File: src/rtl/lsu_pkg.sv
// Shared definitions for the load/store unit: funct3 encodings, FSM states,
// error causes and the access-legality helpers.
package lsu_pkg;

    localparam logic [2:0] LB  = 3'b000;
    localparam logic [2:0] LH  = 3'b001;
    localparam logic [2:0] LW  = 3'b010;
    localparam logic [2:0] LBU = 3'b100;
    localparam logic [2:0] LHU = 3'b101;
    localparam logic [2:0] SB  = 3'b000;
    localparam logic [2:0] SH  = 3'b001;
    localparam logic [2:0] SW  = 3'b010;

    typedef enum logic [1:0] {
        IDLE = 2'd0,
        BUSY = 2'd1,
        RESP = 2'd2
    } lsu_state_e;

    localparam logic [1:0] ERR_NONE     = 2'b00;
    localparam logic [1:0] ERR_MISALIGN = 2'b01;
    localparam logic [1:0] ERR_ILLEGAL  = 2'b10;
    localparam logic [1:0] ERR_TIMEOUT  = 2'b11;

    function automatic logic f3_legal(input logic we, input logic [2:0] f3);
        logic ok;
        if (we) ok = (f3 == SB) || (f3 == SH) || (f3 == SW);
        else    ok = (f3 == LB) || (f3 == LH) || (f3 == LW) || (f3 == LBU) || (f3 == LHU);
        return ok;
    endfunction

    // funct3[1:0] encodes the access size for both loads and stores
    function automatic logic f3_misaligned(input logic [2:0] f3, input logic [1:0] off);
        logic bad;
        bad = 1'b0;
        case (f3[1:0])
            2'b01:   bad = off[0];
            2'b10:   bad = (off != 2'b00);
            default: bad = 1'b0;
        endcase
        return bad;
    endfunction

endpackage

File: src/rtl/load_store_unit_if.sv
// Data-memory bus between the load/store unit (master) and memory (slave).
interface load_store_unit_if #(parameter int XLEN = 32);

    logic            mem_req;
    logic            mem_we;
    logic [XLEN-1:0] mem_addr;
    logic [3:0]      mem_be;
    logic [XLEN-1:0] mem_wdata;
    logic            mem_ready;
    logic [XLEN-1:0] mem_rdata;

    modport master (
        output mem_req, mem_we, mem_addr, mem_be, mem_wdata,
        input  mem_ready, mem_rdata
    );

    modport slave (
        input  mem_req, mem_we, mem_addr, mem_be, mem_wdata,
        output mem_ready, mem_rdata
    );

endinterface

File: src/rtl/lsu_load_align.sv
// Combinational load-data extraction: shifts the addressed byte/halfword
// down to bit 0 and sign- or zero-extends it according to funct3.
module lsu_load_align
    import lsu_pkg::*;
#(
    parameter int XLEN = 32
) (
    input  logic [2:0]      funct3_i,
    input  logic [1:0]      off_i,
    input  logic [XLEN-1:0] rdata_i,
    output logic [XLEN-1:0] data_o
);

    logic [15:0] shifted;
    assign shifted = 16'(rdata_i >> {off_i, 3'b000});

    always_comb begin
        data_o = rdata_i;
        case (funct3_i)
            LB:      data_o = {{(XLEN-8){shifted[7]}}, shifted[7:0]};
            LH:      data_o = {{(XLEN-16){shifted[15]}}, shifted[15:0]};
            LBU:     data_o = {{(XLEN-8){1'b0}}, shifted[7:0]};
            LHU:     data_o = {{(XLEN-16){1'b0}}, shifted[15:0]};
            default: data_o = rdata_i;
        endcase
    end

endmodule

File: src/rtl/load_store_unit.sv
// Memory-stage load/store unit: one bus transaction per request, store lane
// generation, load extension, error flagging. Optional bus timeout: LSU_TIMEOUT_EN.
module load_store_unit
    import lsu_pkg::*;
#(
    parameter int XLEN           = 32,
    parameter int TIMEOUT_CYCLES = 255
) (
    input  logic                     clk,
    input  logic                     rst_n,
    input  logic                     req_valid,
    input  logic                     req_we,
    input  logic [2:0]               req_funct3,
    input  logic [XLEN-1:0]          req_addr,
    input  logic [XLEN-1:0]          req_wdata,
    load_store_unit_if.master        mem,
    output logic                     lsu_busy,
    output logic                     resp_valid,
    output logic [XLEN-1:0]          resp_rdata,
    output logic                     resp_err,
    output logic [1:0]               err_cause
);

    lsu_state_e      state_q, state_d;
    logic            mem_req_q, mem_req_d;
    logic            mem_we_q, mem_we_d;
    logic [XLEN-1:0] mem_addr_q, mem_addr_d;
    logic [3:0]      mem_be_q, mem_be_d;
    logic [XLEN-1:0] mem_wdata_q, mem_wdata_d;
    logic [2:0]      funct3_q, funct3_d;
    logic [1:0]      off_q, off_d;
    logic [XLEN-1:0] resp_rdata_q, resp_rdata_d;
    logic            resp_err_q, resp_err_d;
    logic [1:0]      err_cause_q, err_cause_d;

    logic [3:0]      st_be;
    logic [XLEN-1:0] st_wdata;
    logic [XLEN-1:0] load_data;
    logic            tmo_hit;

    always_comb begin
        st_be    = 4'b1111;
        st_wdata = req_wdata;
        case (req_funct3[1:0])
            2'b00: begin
                st_be    = 4'b0001 << req_addr[1:0];
                st_wdata = {4{req_wdata[7:0]}};
            end
            2'b01: begin
                st_be    = req_addr[1] ? 4'b1100 : 4'b0011;
                st_wdata = {2{req_wdata[15:0]}};
            end
            default: ;
        endcase
    end

    lsu_load_align #(.XLEN(XLEN)) u_align (
        .funct3_i (funct3_q),
        .off_i    (off_q),
        .rdata_i  (mem.mem_rdata),
        .data_o   (load_data)
    );

`ifdef LSU_TIMEOUT_EN
    logic [7:0] tmo_cnt_q;

    // Zero everywhere outside BUSY, so it is already clear on entry to BUSY
    always_ff @(posedge clk or negedge rst_n) begin
        if (!rst_n)                                 tmo_cnt_q <= '0;
        else if (state_q == BUSY && !mem.mem_ready) tmo_cnt_q <= tmo_cnt_q + 8'd1;
        else                                        tmo_cnt_q <= '0;
    end

    assign tmo_hit = (state_q == BUSY) && (tmo_cnt_q == 8'(TIMEOUT_CYCLES - 1));
`else
    // Timeout disabled: never fires for any legal TIMEOUT_CYCLES value
    assign tmo_hit = (TIMEOUT_CYCLES == 0);
`endif

    always_comb begin
        state_d      = state_q;
        mem_req_d    = mem_req_q;
        mem_we_d     = mem_we_q;
        mem_addr_d   = mem_addr_q;
        mem_be_d     = mem_be_q;
        mem_wdata_d  = mem_wdata_q;
        funct3_d     = funct3_q;
        off_d        = off_q;
        resp_rdata_d = resp_rdata_q;
        resp_err_d   = resp_err_q;
        err_cause_d  = err_cause_q;
        case (state_q)
            IDLE: begin
                if (req_valid) begin
                    if (!f3_legal(req_we, req_funct3) || f3_misaligned(req_funct3, req_addr[1:0])) begin
                        state_d      = RESP;
                        resp_rdata_d = '0;
                        resp_err_d   = 1'b1;
                        err_cause_d  = !f3_legal(req_we, req_funct3) ? ERR_ILLEGAL : ERR_MISALIGN;
                    end else begin
                        state_d     = BUSY;
                        mem_req_d   = 1'b1;
                        mem_we_d    = req_we;
                        mem_addr_d  = {req_addr[XLEN-1:2], 2'b00};
                        mem_be_d    = req_we ? st_be : 4'b1111;
                        mem_wdata_d = st_wdata;
                        funct3_d    = req_funct3;
                        off_d       = req_addr[1:0];
                    end
                end
            end
            BUSY: begin
                if (mem.mem_ready) begin
                    state_d      = RESP;
                    mem_req_d    = 1'b0;
                    resp_rdata_d = mem_we_q ? '0 : load_data;
                    resp_err_d   = 1'b0;
                    err_cause_d  = ERR_NONE;
                end else if (tmo_hit) begin
                    state_d      = RESP;
                    mem_req_d    = 1'b0;
                    resp_rdata_d = '0;
                    resp_err_d   = 1'b1;
                    err_cause_d  = ERR_TIMEOUT;
                end
            end
            RESP:    state_d = IDLE;
            default: state_d = IDLE;
        endcase
    end

    always_ff @(posedge clk or negedge rst_n) begin
        if (!rst_n) begin
            state_q      <= IDLE;
            mem_req_q    <= 1'b0;
            mem_we_q     <= 1'b0;
            mem_addr_q   <= '0;
            mem_be_q     <= '0;
            mem_wdata_q  <= '0;
            funct3_q     <= '0;
            off_q        <= '0;
            resp_rdata_q <= '0;
            resp_err_q   <= 1'b0;
            err_cause_q  <= ERR_NONE;
        end else begin
            state_q      <= state_d;
            mem_req_q    <= mem_req_d;
            mem_we_q     <= mem_we_d;
            mem_addr_q   <= mem_addr_d;
            mem_be_q     <= mem_be_d;
            mem_wdata_q  <= mem_wdata_d;
            funct3_q     <= funct3_d;
            off_q        <= off_d;
            resp_rdata_q <= resp_rdata_d;
            resp_err_q   <= resp_err_d;
            err_cause_q  <= err_cause_d;
        end
    end

    assign mem.mem_req   = mem_req_q;
    assign mem.mem_we    = mem_we_q;
    assign mem.mem_addr  = mem_addr_q;
    assign mem.mem_be    = mem_be_q;
    assign mem.mem_wdata = mem_wdata_q;

    assign lsu_busy   = (state_q == IDLE && req_valid) || (state_q == BUSY);
    assign resp_valid = (state_q == RESP);
    assign resp_rdata = resp_rdata_q;
    assign resp_err   = resp_err_q;
    assign err_cause  = err_cause_q;

endmodule

File: src/flat_wrapper.sv
// flat-port wrapper written by rule: the top's interface ports become plain ports
module load_store_unit_flat import lsu_pkg::*;
#(
    parameter int XLEN           = 32,
    parameter int TIMEOUT_CYCLES = 255
)
  (clk, rst_n, req_valid, req_we, req_funct3, req_addr, req_wdata, lsu_busy, resp_valid, resp_rdata, resp_err, err_cause, mem_mem_req, mem_mem_we, mem_mem_addr, mem_mem_be, mem_mem_wdata, mem_mem_ready, mem_mem_rdata);
  load_store_unit_if #(.XLEN(XLEN)) mem_i ();
  input  logic clk;
  input  logic rst_n;
  input  logic req_valid;
  input  logic req_we;
  input  logic [2:0] req_funct3;
  input  logic [XLEN-1:0] req_addr;
  input  logic [XLEN-1:0] req_wdata;
  output logic lsu_busy;
  output logic resp_valid;
  output logic [XLEN-1:0] resp_rdata;
  output logic resp_err;
  output logic [1:0] err_cause;
  output wire logic [$bits(mem_i.mem_req)-1:0] mem_mem_req;
  output wire logic [$bits(mem_i.mem_we)-1:0] mem_mem_we;
  output wire logic [$bits(mem_i.mem_addr)-1:0] mem_mem_addr;
  output wire logic [$bits(mem_i.mem_be)-1:0] mem_mem_be;
  output wire logic [$bits(mem_i.mem_wdata)-1:0] mem_mem_wdata;
  input wire logic [$bits(mem_i.mem_ready)-1:0] mem_mem_ready;
  input wire logic [$bits(mem_i.mem_rdata)-1:0] mem_mem_rdata;
  assign mem_mem_req = mem_i.mem_req;
  assign mem_mem_we = mem_i.mem_we;
  assign mem_mem_addr = mem_i.mem_addr;
  assign mem_mem_be = mem_i.mem_be;
  assign mem_mem_wdata = mem_i.mem_wdata;
  assign mem_i.mem_ready = mem_mem_ready;
  assign mem_i.mem_rdata = mem_mem_rdata;
  load_store_unit #(.XLEN(XLEN), .TIMEOUT_CYCLES(TIMEOUT_CYCLES)) u_core (.clk(clk), .rst_n(rst_n), .req_valid(req_valid), .req_we(req_we), .req_funct3(req_funct3), .req_addr(req_addr), .req_wdata(req_wdata), .mem(mem_i), .lsu_busy(lsu_busy), .resp_valid(resp_valid), .resp_rdata(resp_rdata), .resp_err(resp_err), .err_cause(err_cause));
endmodule
File: config.mk
export PLATFORM = ihp-sg13g2
export DESIGN_NAME = load_store_unit_flat
export DESIGN_NICKNAME = d
export VERILOG_FILES = /design/src/rtl/lsu_pkg.sv /design/src/rtl/load_store_unit_if.sv /design/src/rtl/lsu_load_align.sv /design/src/rtl/load_store_unit.sv /design/src/flat_wrapper.sv
export SDC_FILE = /design/constraint.sdc
export NUM_CORES = 1
export LEC_CHECK = 0
export ABC_AREA = 1
export ABC_CLOCK_PERIOD_IN_PS = 4100
export BUFFER_PORTS_ARGS = -buffer_cell sg13g2_buf_2
export CORE_MARGIN = 17
export CORE_UTILIZATION = 57
export CTS_CLUSTER_SIZE = 7
export DETAILED_ROUTE_END_ITERATION = 8
export GPL_TIMING_DRIVEN = 0
export PLACE_DENSITY = 0.95
export RECOVER_POWER = 25
export SLEW_MARGIN = 25
export SYNTH_ARGS = -nofsm -noshare
export SYNTH_HDL_FRONTEND = slang
export SYNTH_HIERARCHICAL = 1
export SYNTH_SLANG_ARGS = --single-unit
File: constraint.sdc
create_clock -name clk -period 4.1 [get_ports clk]
set_clock_uncertainty 0.2 [all_clocks]
set_input_delay 0.41 -clock clk [delete_from_list [all_inputs] [get_ports clk]]
set_output_delay 0.41 -clock clk [all_outputs]
set_load 0.03 [all_outputs]
==> impl_results.md, run 1 <==
- Reg power frac: 0.463
- Placed instance area: 13800 µm²
- WL Metal2: 15100 µm
- CTS buffer count: 17
- H-tree Lvls: 4
- Core outline area: 19200 µm²
- Failing checks: max-fanout violations
- Final antenna-violating net count: 0
- Share of cells above drive strength 1: 0.229
- Vias in the first global route: 6470
- RSZ-0062 raised after global routing: false
- Routed len/inst: 27.0 µm
- Slew headroom: 0.857
- Reg area: 5390 µm²
- Post-CTS sizing: 0
- Vias: 6546
- Metal3 wire length: 12500 µm
- Initial Util: 0.593
- Most frequent cells in the layout: nand2_1, buf_2, nand3_1
- Count of final setup violators: 0
- Synth unique cells: 25
- LEAKAGE: 404 nW
- Die ar.: 30800 µm²
- Share of the synthesized area in the top cell type: 0.473
- Port Buf Inserts: 206
- Worst Tran Pin Value: 359 ps
- Post-DP HPWL: 23800 µm
- Slew Viols, Final: 0
- Worst-Skew Late Latency: 290 ps
- Largest net degree at the start of global routing: 17
- Clock Sinks: 110
- Worst hold path startpoint: mem_mem_ready
- Layout Nets: 1213
- IO Pins: 211
- Status: finished with violations
- Power Density: 299 nW/µm²
- Prevailing post-synth register cell: dfrbpq_1
- Worst setup slack after layout: 1960 ps
- FF-to-FF Start: u_core/off_q[1]$_DFFE_PN0P_
- Clock tree buffer depth: 2
- Top routing layer used: Metal5
- Yosys reg bits: 110
- Worst Setup Path Type: flop to flop
- Min-Delay Path Class: primary input to flop
- Die width: 175 µm
- Internal Power: 3.05 mW
- Final wirelength: 29900 µm
- Switching power: 1.29 mW
- Final Cycle Share: 0.523
- Finished Cell Area: 14500 µm²
- Worst-path cell chain: buf_16 > buf_1 > inv_16 > buf_1 > nor2_1 > nand2_1 > nand2_2 > nand3_1 > buf_4 > buf_8 > buf_1 > nand3_1 > nor2b_1 > nand3_1 > nand2_1
- Hold_buf cts: 0
- Sw frac: 0.298
- Via/cell ratio: 5.90
- First-pass GRT wire length: 45200 µm
- VDD IR max: 13.7 mV
- WL Metal4: 2370 µm
- Pwr Total: 4.35 mW
- Max-fanout violation count: 1
- Worst-path clk slew: 30 ps
- Final Wtd Congestion: 0.525
- Final hold violation count: 0
- Ant diodes: 0
- Yosys top cell by area: dfrbpq_1
- Mapped cell area: 11400 µm²
- Yosys warns: 5
- CTS tree: done
- Drt first-iter violations: 489
- Logic pwr share: 0.331
- Die height: 175 µm
- Row cnt: 36
- Critical Path RT: 4070 ps
- FMAX: 0.467 GHz
- Taps Inserted: 0
- Multi-input gate area: 4800 µm²
- Root Buffer Master: buf_8
- Seq/Total Area, Yosys: 0.473
- Critical Path Start: u_core/off_q[1]$_DFFE_PN0P_
- Initial antenna violation count: 0
- DRT Pass-1 Iters: 5
- Area grow syn2layout: 27.4%
- Setup Buffers After CTS: 0
- Critical Path AT: 2120 ps
- Largest cells by area after synthesis: dfrbpq_1, nand2_1, nand3_1
- Largest stage delay on the critical path: 300 ps
- Critical-path maximum fanout: 8
- Gr usage total: 0.130
- Critical Path Slowest Stage Cell: buf_1
- Period minus WS final: 2140 ps
- Fill count: 858
- Gate Count Post-Synth: 809
- Worst Setup End Kind: flop
- Worst setup SP type: flop
- Setup tns final: 0 ps
- Most common cell after layout, fill and taps aside: nand2_1
- Clock Power Share: 0.206
- Synthesized area per cell: 14.1 µm²
- DRC: 0
- Dpl ws: 1920 ps
- MaxCap Viol Count: 0
- GRT Residual Overflow: 0
## area by class of cell
cell class              instances  share of cell area
clock inverters                 2            0.000750
repair buffers                280               0.163
multi-input cells             583               0.330
flip-flops and latches        110               0.371
clock buffers                  17              0.0516
tie cells                       2            0.000999
inverters                      52              0.0220
plain buffers                  63              0.0608
## kinds of logic after synthesis
| family | after synthesis | synth area share |
|---|---|---|
| other | 1 | 0.000637 |
| multiplexers | 8 | 0.0127 |
| AO/OA/AOI/OAI | 39 | 0.0315 |
| flip-flops | 110 | 0.473 |
| AND/OR/NAND/NOR | 536 | 0.377 |
| buffers and inverters | 115 | 0.106 |
## critical path, delay by kind of cell, from the launching register on
| family | cells | cell delay, ps |
|---|---|---|
| and+or+nand+nor | 8 | 670 |
| DFF | 1 | 230 |
| buffers and inverters | 7 | 940 |
## power by group through the flow
stage | clock (mW) | sequential, mW | combinational [mW]
5_1_grt | 0.943 | 2.03 | 1.55
3_5_place_dp | 0 | 2.02 | 1.44
4_1_cts | 0.904 | 2.01 | 1.45
3_3_place_gp | 0 | 2.01 | 1.35
6_report | 0.896 | 2.01 | 1.44
2_1_floorplan | 0 | 2.28 | 0.642
## synthesized netlist by cell type, types with 3 or more instances
| master | count |
|---|---|
| nand3_1 | 157 |
| a21oi_1 | 3 |
| o21ai_1 | 35 |
| nor2b_1 | 34 |
| dfrbpq_1 | 110 |
| nand2_1 | 318 |
| buf_8 | 16 |
| buf_1 | 21 |
| nor2_1 | 10 |
| mux2_1 | 8 |
| nand2b_1 | 5 |
| nand2_2 | 5 |
| buf_2 | 10 |
| inv_1 | 49 |
| buf_4 | 15 |
| nor2b_2 | 3 |
## per-layer routing
metal   track usage  vias up
Metal1            -     3253
Metal2        0.336     2954
Metal3        0.191      337
Metal4       0.0111        2
Metal5            0        -
## final timing paths
check	slack, ps	endpoint	cells after the start
worst max-delay path	1960	u_core/resp_rdata[13]$_DFFE_PN0P_	15
worst min-delay path	80	u_core/state_q[0]$_DFFE_PN0P_	2
worst max register to register	1960	u_core/resp_rdata[13]$_DFFE_PN0P_	15
worst min register to register	80	u_core/mem.mem_addr[28]$_DFFE_PN0P_	2
max in group asynchronous	2580	u_core/mem.mem_wdata[16]$_DFFE_PN0P_	5
min in group asynchronous	490	u_core/resp_rdata[22]$_DFFE_PN0P_	3
## metrics by stage
step            util  std cells  hold slack (ps)
2_1_floorplan      -        810             67.9
3_3_place_gp   0.691       1016             73.4
3_5_place_dp   0.719       1090             77.1
4_1_cts        0.759       1109             59.9
5_1_grt        0.756       1109             58.6
6_report       0.756       1109             81.6
## state kept, by name, indices dropped and copies added, names as in the netlist
signal	cells
u_core/resp_rdata	32
u_core/mem.mem_req	1
u_core/off_q	2
u_core/mem.mem_wdata	32
u_core/mem.mem_addr	30
u_core/err_cause	2
u_core/funct3_q	3
u_core/state_q	2
u_core/mem.mem_be	4
u_core/resp_err	1
u_core/mem.mem_we	1
No activity file was read; power rests on OpenSTA's default activity.
==> run 2, diff against run 1 <==
- ABC_CLOCK_PERIOD_IN_PS: 4100 -> 1950
- CORE_UTILIZATION: 57 -> 48
- PLACE_DENSITY: 0.95 -> 0.88
- clock period: 4.1 -> 1.95 ns (I/O delays scaled with it)
==> impl_results.md, run 2 (synthesis gave the netlist of run 1 again) <==
- H-tree Lvls: 4 (unchanged)
- Initial Util: 0.491 (was 0.593)
- CTS buffer count: 17 (unchanged)
- Most common cell after layout, fill and taps aside: nand2_1 (unchanged)
- VDD IR max: 14.4 mV (was 13.7 mV)
- Clock tree buffer depth: 2 (unchanged)
- Min-Delay Path Class: primary input to flop (unchanged)
- Fill count: 1129 (was 858)
- Via/cell ratio: 5.67 (was 5.90)
- Taps Inserted: 0 (unchanged)
- Vias: 6628 (was 6546)
- LEAKAGE: 608 nW (was 404 nW)
- Port Buf Inserts: 206 (unchanged)
- Setup Buffers After CTS: 0 (unchanged)
- CP delay by family, top: buffers and inverters (unchanged)
- Worst Setup Path Type: flop to flop (unchanged)
- Critical Path AT: 1840 ps (was 2120 ps)
- Final antenna-violating net count: 0 (unchanged)
- Critical-path maximum fanout: 8 (unchanged)
- Area grow syn2layout: 36.5% (was 27.4%)
- FMAX: 0.539 GHz (was 0.467 GHz)
- DRT Pass-1 Iters: 5 (unchanged)
- GRT Residual Overflow: 0 (unchanged)
- Clock Sinks: 110 (unchanged)
- Status: finished with violations (unchanged)
- Final hold violation count: 0 (unchanged)
- Drt first-iter violations: 453 (was 489)
- Die width: 188 µm (was 175 µm)
- Slew headroom: 0.847 (was 0.857)
- Failing checks: max-fanout violations (unchanged)
- Final Wtd Congestion: 0.602 (was 0.525)
- Worst Tran Pin Value: 383 ps (was 359 ps)
- IO Pins: 211 (unchanged)
- Root Buffer Master: buf_8 (unchanged)
- Worst-path clk slew: 30 ps (about the same)
- MaxCap Viol Count: 0 (unchanged)
- Power Density: 594 nW/µm² (was 299 nW/µm²)
- Gr usage total: 0.120 (was 0.130)
- RSZ-0062 raised after global routing: false (unchanged)
- CP bufs+invs: 7 (unchanged)
- Critical Path RT: 1940 ps (was 4070 ps)
- Flop2flop setup slack: 100 ps (was 1960 ps)
- Max-fanout violation count: 1 (unchanged)
- Placed instance area: 13800 µm² (unchanged)
- Period minus WS final: 1850 ps (was 2140 ps)
- Routed len/inst: 27.3 µm (was 27.0 µm)
- Largest net degree at the start of global routing: 17 (unchanged)
- Most used cell, CP: nand3_1
- Pwr Total: 9.23 mW (was 4.35 mW)
- Share of cells above drive strength 1: 0.244 (was 0.229)
- Count of final setup violators: 0 (unchanged)
- Worst setup SP type: flop (unchanged)
- Final wirelength: 31900 µm (was 29900 µm)
- Ant diodes: 0 (unchanged)
- Layout Nets: 1273 (was 1213)
- Largest stage delay on the critical path: 210 ps (was 300 ps)
- Finished Cell Area: 15600 µm² (was 14500 µm²)
- Post-DP HPWL: 24100 µm (was 23800 µm)
- Core outline area: 23200 µm² (was 19200 µm²)
- Row cnt: 40 (was 36)
- Die height: 188 µm (was 175 µm)
- Final Cycle Share: 0.951 (was 0.523)
- CTS tree: done (unchanged)
- Vias in the first global route: 6736 (was 6470)
- DRC: 0 (unchanged)
- Initial antenna violation count: 0 (unchanged)
- Worst-Skew Late Latency: 310 ps (was 290 ps)
- First-pass GRT wire length: 48100 µm (was 45200 µm)
- Worst Setup End Kind: flop (unchanged)
- Slew Viols, Final: 0 (unchanged)
- Worst-path cell chain: buf_16 > buf_4 > inv_16 > buf_2 > nor2_1 > nand2_1 > nand2_2 > nand3_1 > buf_4 > buf_8 > buf_2 > nand3_1 > nor2b_1 > nand3_1 > nand2_1 (was buf_16 > buf_1 > inv_16 > buf_1 > nor2_1 > nand2_1 > nand2_2 > nand3_1 > buf_4 > buf_8 > buf_1 > nand3_1 > nor2b_1 > nand3_1 > nand2_1)
- Hold_ws: 12.9 ps (was 81.6 ps)
- Most frequent cells in the layout: nand2_1, buf_2, nand3_1 (unchanged)
- Die ar.: 35400 µm² (was 30800 µm²)
- Critical Path Slowest Stage Cell: dfrbpq_2 (was buf_1)
[run 2: area by class of cell]
| class | instances | area, µm² | area share |
|---|---|---|---|
| buffer | 63 | 884 | 0.0568 |
| sequential | 110 | 5390 | 0.347 |
| timing repair buffer | 340 | 3390 | 0.218 |
| inverter | 52 | 319 | 0.0205 |
| clock inverter | 2 | 10.9 | 0.000700 |
| clock buffer | 17 | 749 | 0.0482 |
| tie | 2 | 14.5 | 0.000933 |
| multi-input combinational | 583 | 4800 | 0.308 |
[run 2: what timing repair did]
item / CTS / global route
hold buffers: 59 / 0
hold endpoints to repair: 58 / 0
gates resized for setup: 3 / 5
setup endpoints to repair: 25 / 21
[run 2: worst min-delay path: cells and delay by family]
kind                   cells  cell delay [ps]
AND/OR/NAND/NOR            2              100
AO/OA/AOI/OAI              1               80
buffers and inverters      2               90
[run 2: routing by layer]
metal,wire [µm],up-vias,track usage
Metal5,27,-,0
Metal4,1970,4,0.00668
Metal1,-,3366,-
Metal3,13900,309,0.188
Metal2,16000,2949,0.300
[run 2: report_power, final]
group          switching (mW)  total (mW)  internal, mW
clock                   0.634        1.87          1.23
combinational            1.82        3.13          1.31
sequential              0.252        4.24          3.99
[run 2: path summary, 6_finish.rpt]
path | to | cells past startpoint | from
setup / recovery | u_core/resp_rdata[14]$_DFFE_PN0P_ | 15 | u_core/off_q[1]$_DFFE_PN0P_
hold reg to reg | u_core/resp_rdata[1]$_DFFE_PN0P_ | 2 | u_core/resp_rdata[1]$_DFFE_PN0P_
max in group asynchronous | u_core/mem.mem_wdata[25]$_DFFE_PN0P_ | 5 | rst_n
setup reg to reg | u_core/resp_rdata[14]$_DFFE_PN0P_ | 15 | u_core/off_q[1]$_DFFE_PN0P_
min in group asynchronous | u_core/off_q[1]$_DFFE_PN0P_ | 2 | rst_n
hold / removal | u_core/mem.mem_wdata[11]$_DFFE_PN0P_ | 5 | req_wdata[11]
[run 2: through the flow]
| stage | util | worst slack [ps] | cells | setup TNS [ps] |
|---|---|---|---|---|
| 2_1_floorplan | - | 599 | 810 | 0 |
| 4_1_cts | 0.669 | 40.2 | 1168 | 0 |
| 3_3_place_gp | 0.571 | -30.6 | 1016 | -1550 |
| 6_report | 0.670 | 96.4 | 1169 | 0 |
| 5_1_grt | 0.670 | 17.8 | 1169 | 0 |
| 3_5_place_dp | 0.595 | -204 | 1090 | -3470 |
==> run 3, diff against run 2 <==
- HOLD_SLACK_MARGIN: not set -> 0.05
==> impl_results.md, run 3 (synthesis gave the netlist of run 1 again) <==
- Final hold violation count: 0 (unchanged)
- Worst setup SP type: flop (unchanged)
- IO Pins: 211 (unchanged)
- Vias: 6929 (was 6628)
- Final Wtd Congestion: 0.602 (unchanged)
- LEAKAGE: 591 nW (was 608 nW)
- Vias in the first global route: 6979 (was 6736)
- Row cnt: 40 (unchanged)
- Max-fanout violation count: 1 (unchanged)
- Final Cycle Share: 0.959 (was 0.951)
- Ant diodes: 0 (unchanged)
- Worst Setup Path Type: flop to flop (unchanged)
- Gr usage total: 0.127 (was 0.120)
- Logic pwr share: 0.342 (was 0.339)
- Core outline area: 23200 µm² (unchanged)
- Share of cells above drive strength 1: 0.239 (was 0.244)
- GRT Residual Overflow: 0 (unchanged)
- Port Buf Inserts: 206 (unchanged)
- Most used cell, CP: nand3_1 (unchanged)
- Routed len/inst: 28.3 µm (was 27.3 µm)
- Root Buffer Master: buf_8 (unchanged)
- Final wirelength: 33900 µm (was 31900 µm)
- Clock Sinks: 110 (unchanged)
- Status: finished with violations (unchanged)
- RSZ-0062 raised after global routing: false (unchanged)
- Clock Power Share: 0.201 (was 0.202)
- Clock tree buffer depth: 2 (unchanged)
- Hold_ws: 44.8 ps (was 12.9 ps)
- Initial Util: 0.491 (unchanged)
- Slew headroom: 0.886 (was 0.847)
- Power Density: 581 nW/µm² (was 594 nW/µm²)
- Most frequent cells in the layout: nand2_1, buf_2, nand3_1 (unchanged)
- Critical Path RT: 1940 ps (about the same)
- Switching power: 2.75 mW (was 2.71 mW)
- FMAX: 0.535 GHz (was 0.539 GHz)
- Die width: 188 µm (unchanged)
- Final antenna-violating net count: 0 (unchanged)
- Drt first-iter violations: 512 (was 453)
- Reg power frac: 0.456 (was 0.459)
- Post-DP HPWL: 24100 µm (unchanged)
- CP bufs+invs: 7 (unchanged)
- Flop2flop setup slack: 80 ps (was 100 ps)
- DRT Pass-1 Iters: 5 (unchanged)
- Worst Hold Depth: 6 (was 5)
- Worst Setup End Kind: flop (unchanged)
- Failing checks: max-fanout violations (unchanged)
- Sw frac: 0.295 (was 0.293)
- Setup Buffers After CTS: 0 (unchanged)
- Placed insts: 1090 (unchanged)
- Worst Tran Pin Value: 285 ps (was 383 ps)
- Dpl ws: -204 ps (unchanged)
- Critical Path Slowest Stage Cell: dfrbpq_2 (unchanged)
- CTS tree: done (unchanged)
- Layout Nets: 1302 (was 1273)
- Via/cell ratio: 5.78 (was 5.67)
- Count of final setup violators: 0 (unchanged)
- Period minus WS final: 1870 ps (was 1850 ps)
- VDD IR max: 14.4 mV (about the same)
- CTS buffer count: 17 (unchanged)
- Final instance count without filler cells: 1198 (was 1169)
- Slew Viols, Final: 0 (unchanged)
- Worst-path cell chain: buf_16 > buf_4 > inv_16 > buf_2 > nor2_1 > nand2_1 > nand2_2 > nand3_1 > buf_4 > buf_8 > buf_2 > nand3_1 > nor2b_1 > nand3_1 > nand2_1 (unchanged)
- Worst-path clk slew: 30 ps (about the same)
- Number of cells on the critical path: 15 (unchanged)
- Fin util: 0.690 (was 0.670)
- Die height: 188 µm (unchanged)
- Area grow syn2layout: 40.7% (was 36.5%)
- Initial antenna violation count: 0 (unchanged)
- Most common cell after layout, fill and taps aside: nand2_1 (unchanged)
- Largest stage delay on the critical path: 210 ps (about the same)
- Die ar.: 35400 µm² (unchanged)
- Min-Delay Path Class: primary input to flop (unchanged)
- Critical-path maximum fanout: 8 (unchanged)
- First-pass GRT wire length: 50800 µm (was 48100 µm)
- Largest net degree at the start of global routing: 17 (unchanged)
- CP delay by family, top: buffers and inverters (unchanged)
- DRC: 0 (unchanged)
- Worst setup slack after layout: 80.7 ps (was 96.4 ps)
- Critical Path AT: 1860 ps (was 1840 ps)
- R2r worst-path depth: 15 (unchanged)
- Internal Power: 6.56 mW (was 6.53 mW)
- H-tree Lvls: 4 (unchanged)
- MaxCap Viol Count: 0 (unchanged)
- Worst-Skew Late Latency: 310 ps (about the same)
- Taps Inserted: 0 (unchanged)
==> run 3: power by group through the flow <==
stage	clock (mW)	combinational, mW	sequential [mW]
finish	1.87	3.19	4.25
global route	1.98	3.42	4.29
CTS	1.90	3.13	4.23
detailed placement	0	3.02	4.24
global placement	0	2.84	4.24
floorplan	0	1.35	4.80
==> run 3: what timing repair did <==
item / in CTS / in global routing
endpoints found under the hold margin: 88 / 1
setup endpoints to repair: 25 / 20
hold buffers: 87 / 1
resized for setup: 3 / 6
==> run 3: path summary, 6_finish.rpt <==
kind                                                startpoint                                    to
max                                u_core/off_q[1]$_DFFE_PN0P_     u_core/resp_rdata[14]$_DFFE_PN0P_
min                                           mem_mem_rdata[4]      u_core/resp_rdata[4]$_DFFE_PN0P_
max reg2reg                        u_core/off_q[1]$_DFFE_PN0P_     u_core/resp_rdata[14]$_DFFE_PN0P_
min reg2reg                u_core/mem.mem_addr[19]$_DFFE_PN0P_   u_core/mem.mem_addr[19]$_DFFE_PN0P_
max in group asynchronous                                rst_n  u_core/mem.mem_wdata[26]$_DFFE_PN0P_
min in group asynchronous                                rst_n           u_core/off_q[1]$_DFFE_PN0P_
==> run 3: layout make-up <==
| type | count | area, µm² |
|---|---|---|
| fill | 1083 | 7190 |
| timing repair buffer | 369 | 3870 |
| tie | 2 | 14.5 |
| clock buffer | 17 | 749 |
| multi-input combinational | 583 | 4800 |
| sequential | 110 | 5390 |
| inverter | 52 | 319 |
| buffer | 63 | 884 |
| clock inverter | 2 | 10.9 |
==> run 3: through the flow <==
stage	setup TNS, ps	cell area, µm²	power [mW]
5_1_grt	0	16000	9.69
4_1_cts	0	16000	9.25
3_5_place_dp	-3470	13800	7.26
3_3_place_gp	-1550	13300	7.08
6_report	0	16000	9.31
2_1_floorplan	0	11400	6.15
==> run 3: routing by layer <==
layer   track usage  vias up  routed length [µm]
Metal3        0.191      384               14300
Metal2        0.324     3111               17200
Metal1            -     3426                   -
Metal5            0        -                  33
Metal4       0.0113        8                2400
==> run 3: worst reg2reg max path, delay by kind of cell (launching register included) <==
family / cells / stage delay, ps
buf+inv: 7 / 690
simple gates: 8 / 640
flops: 1 / 210
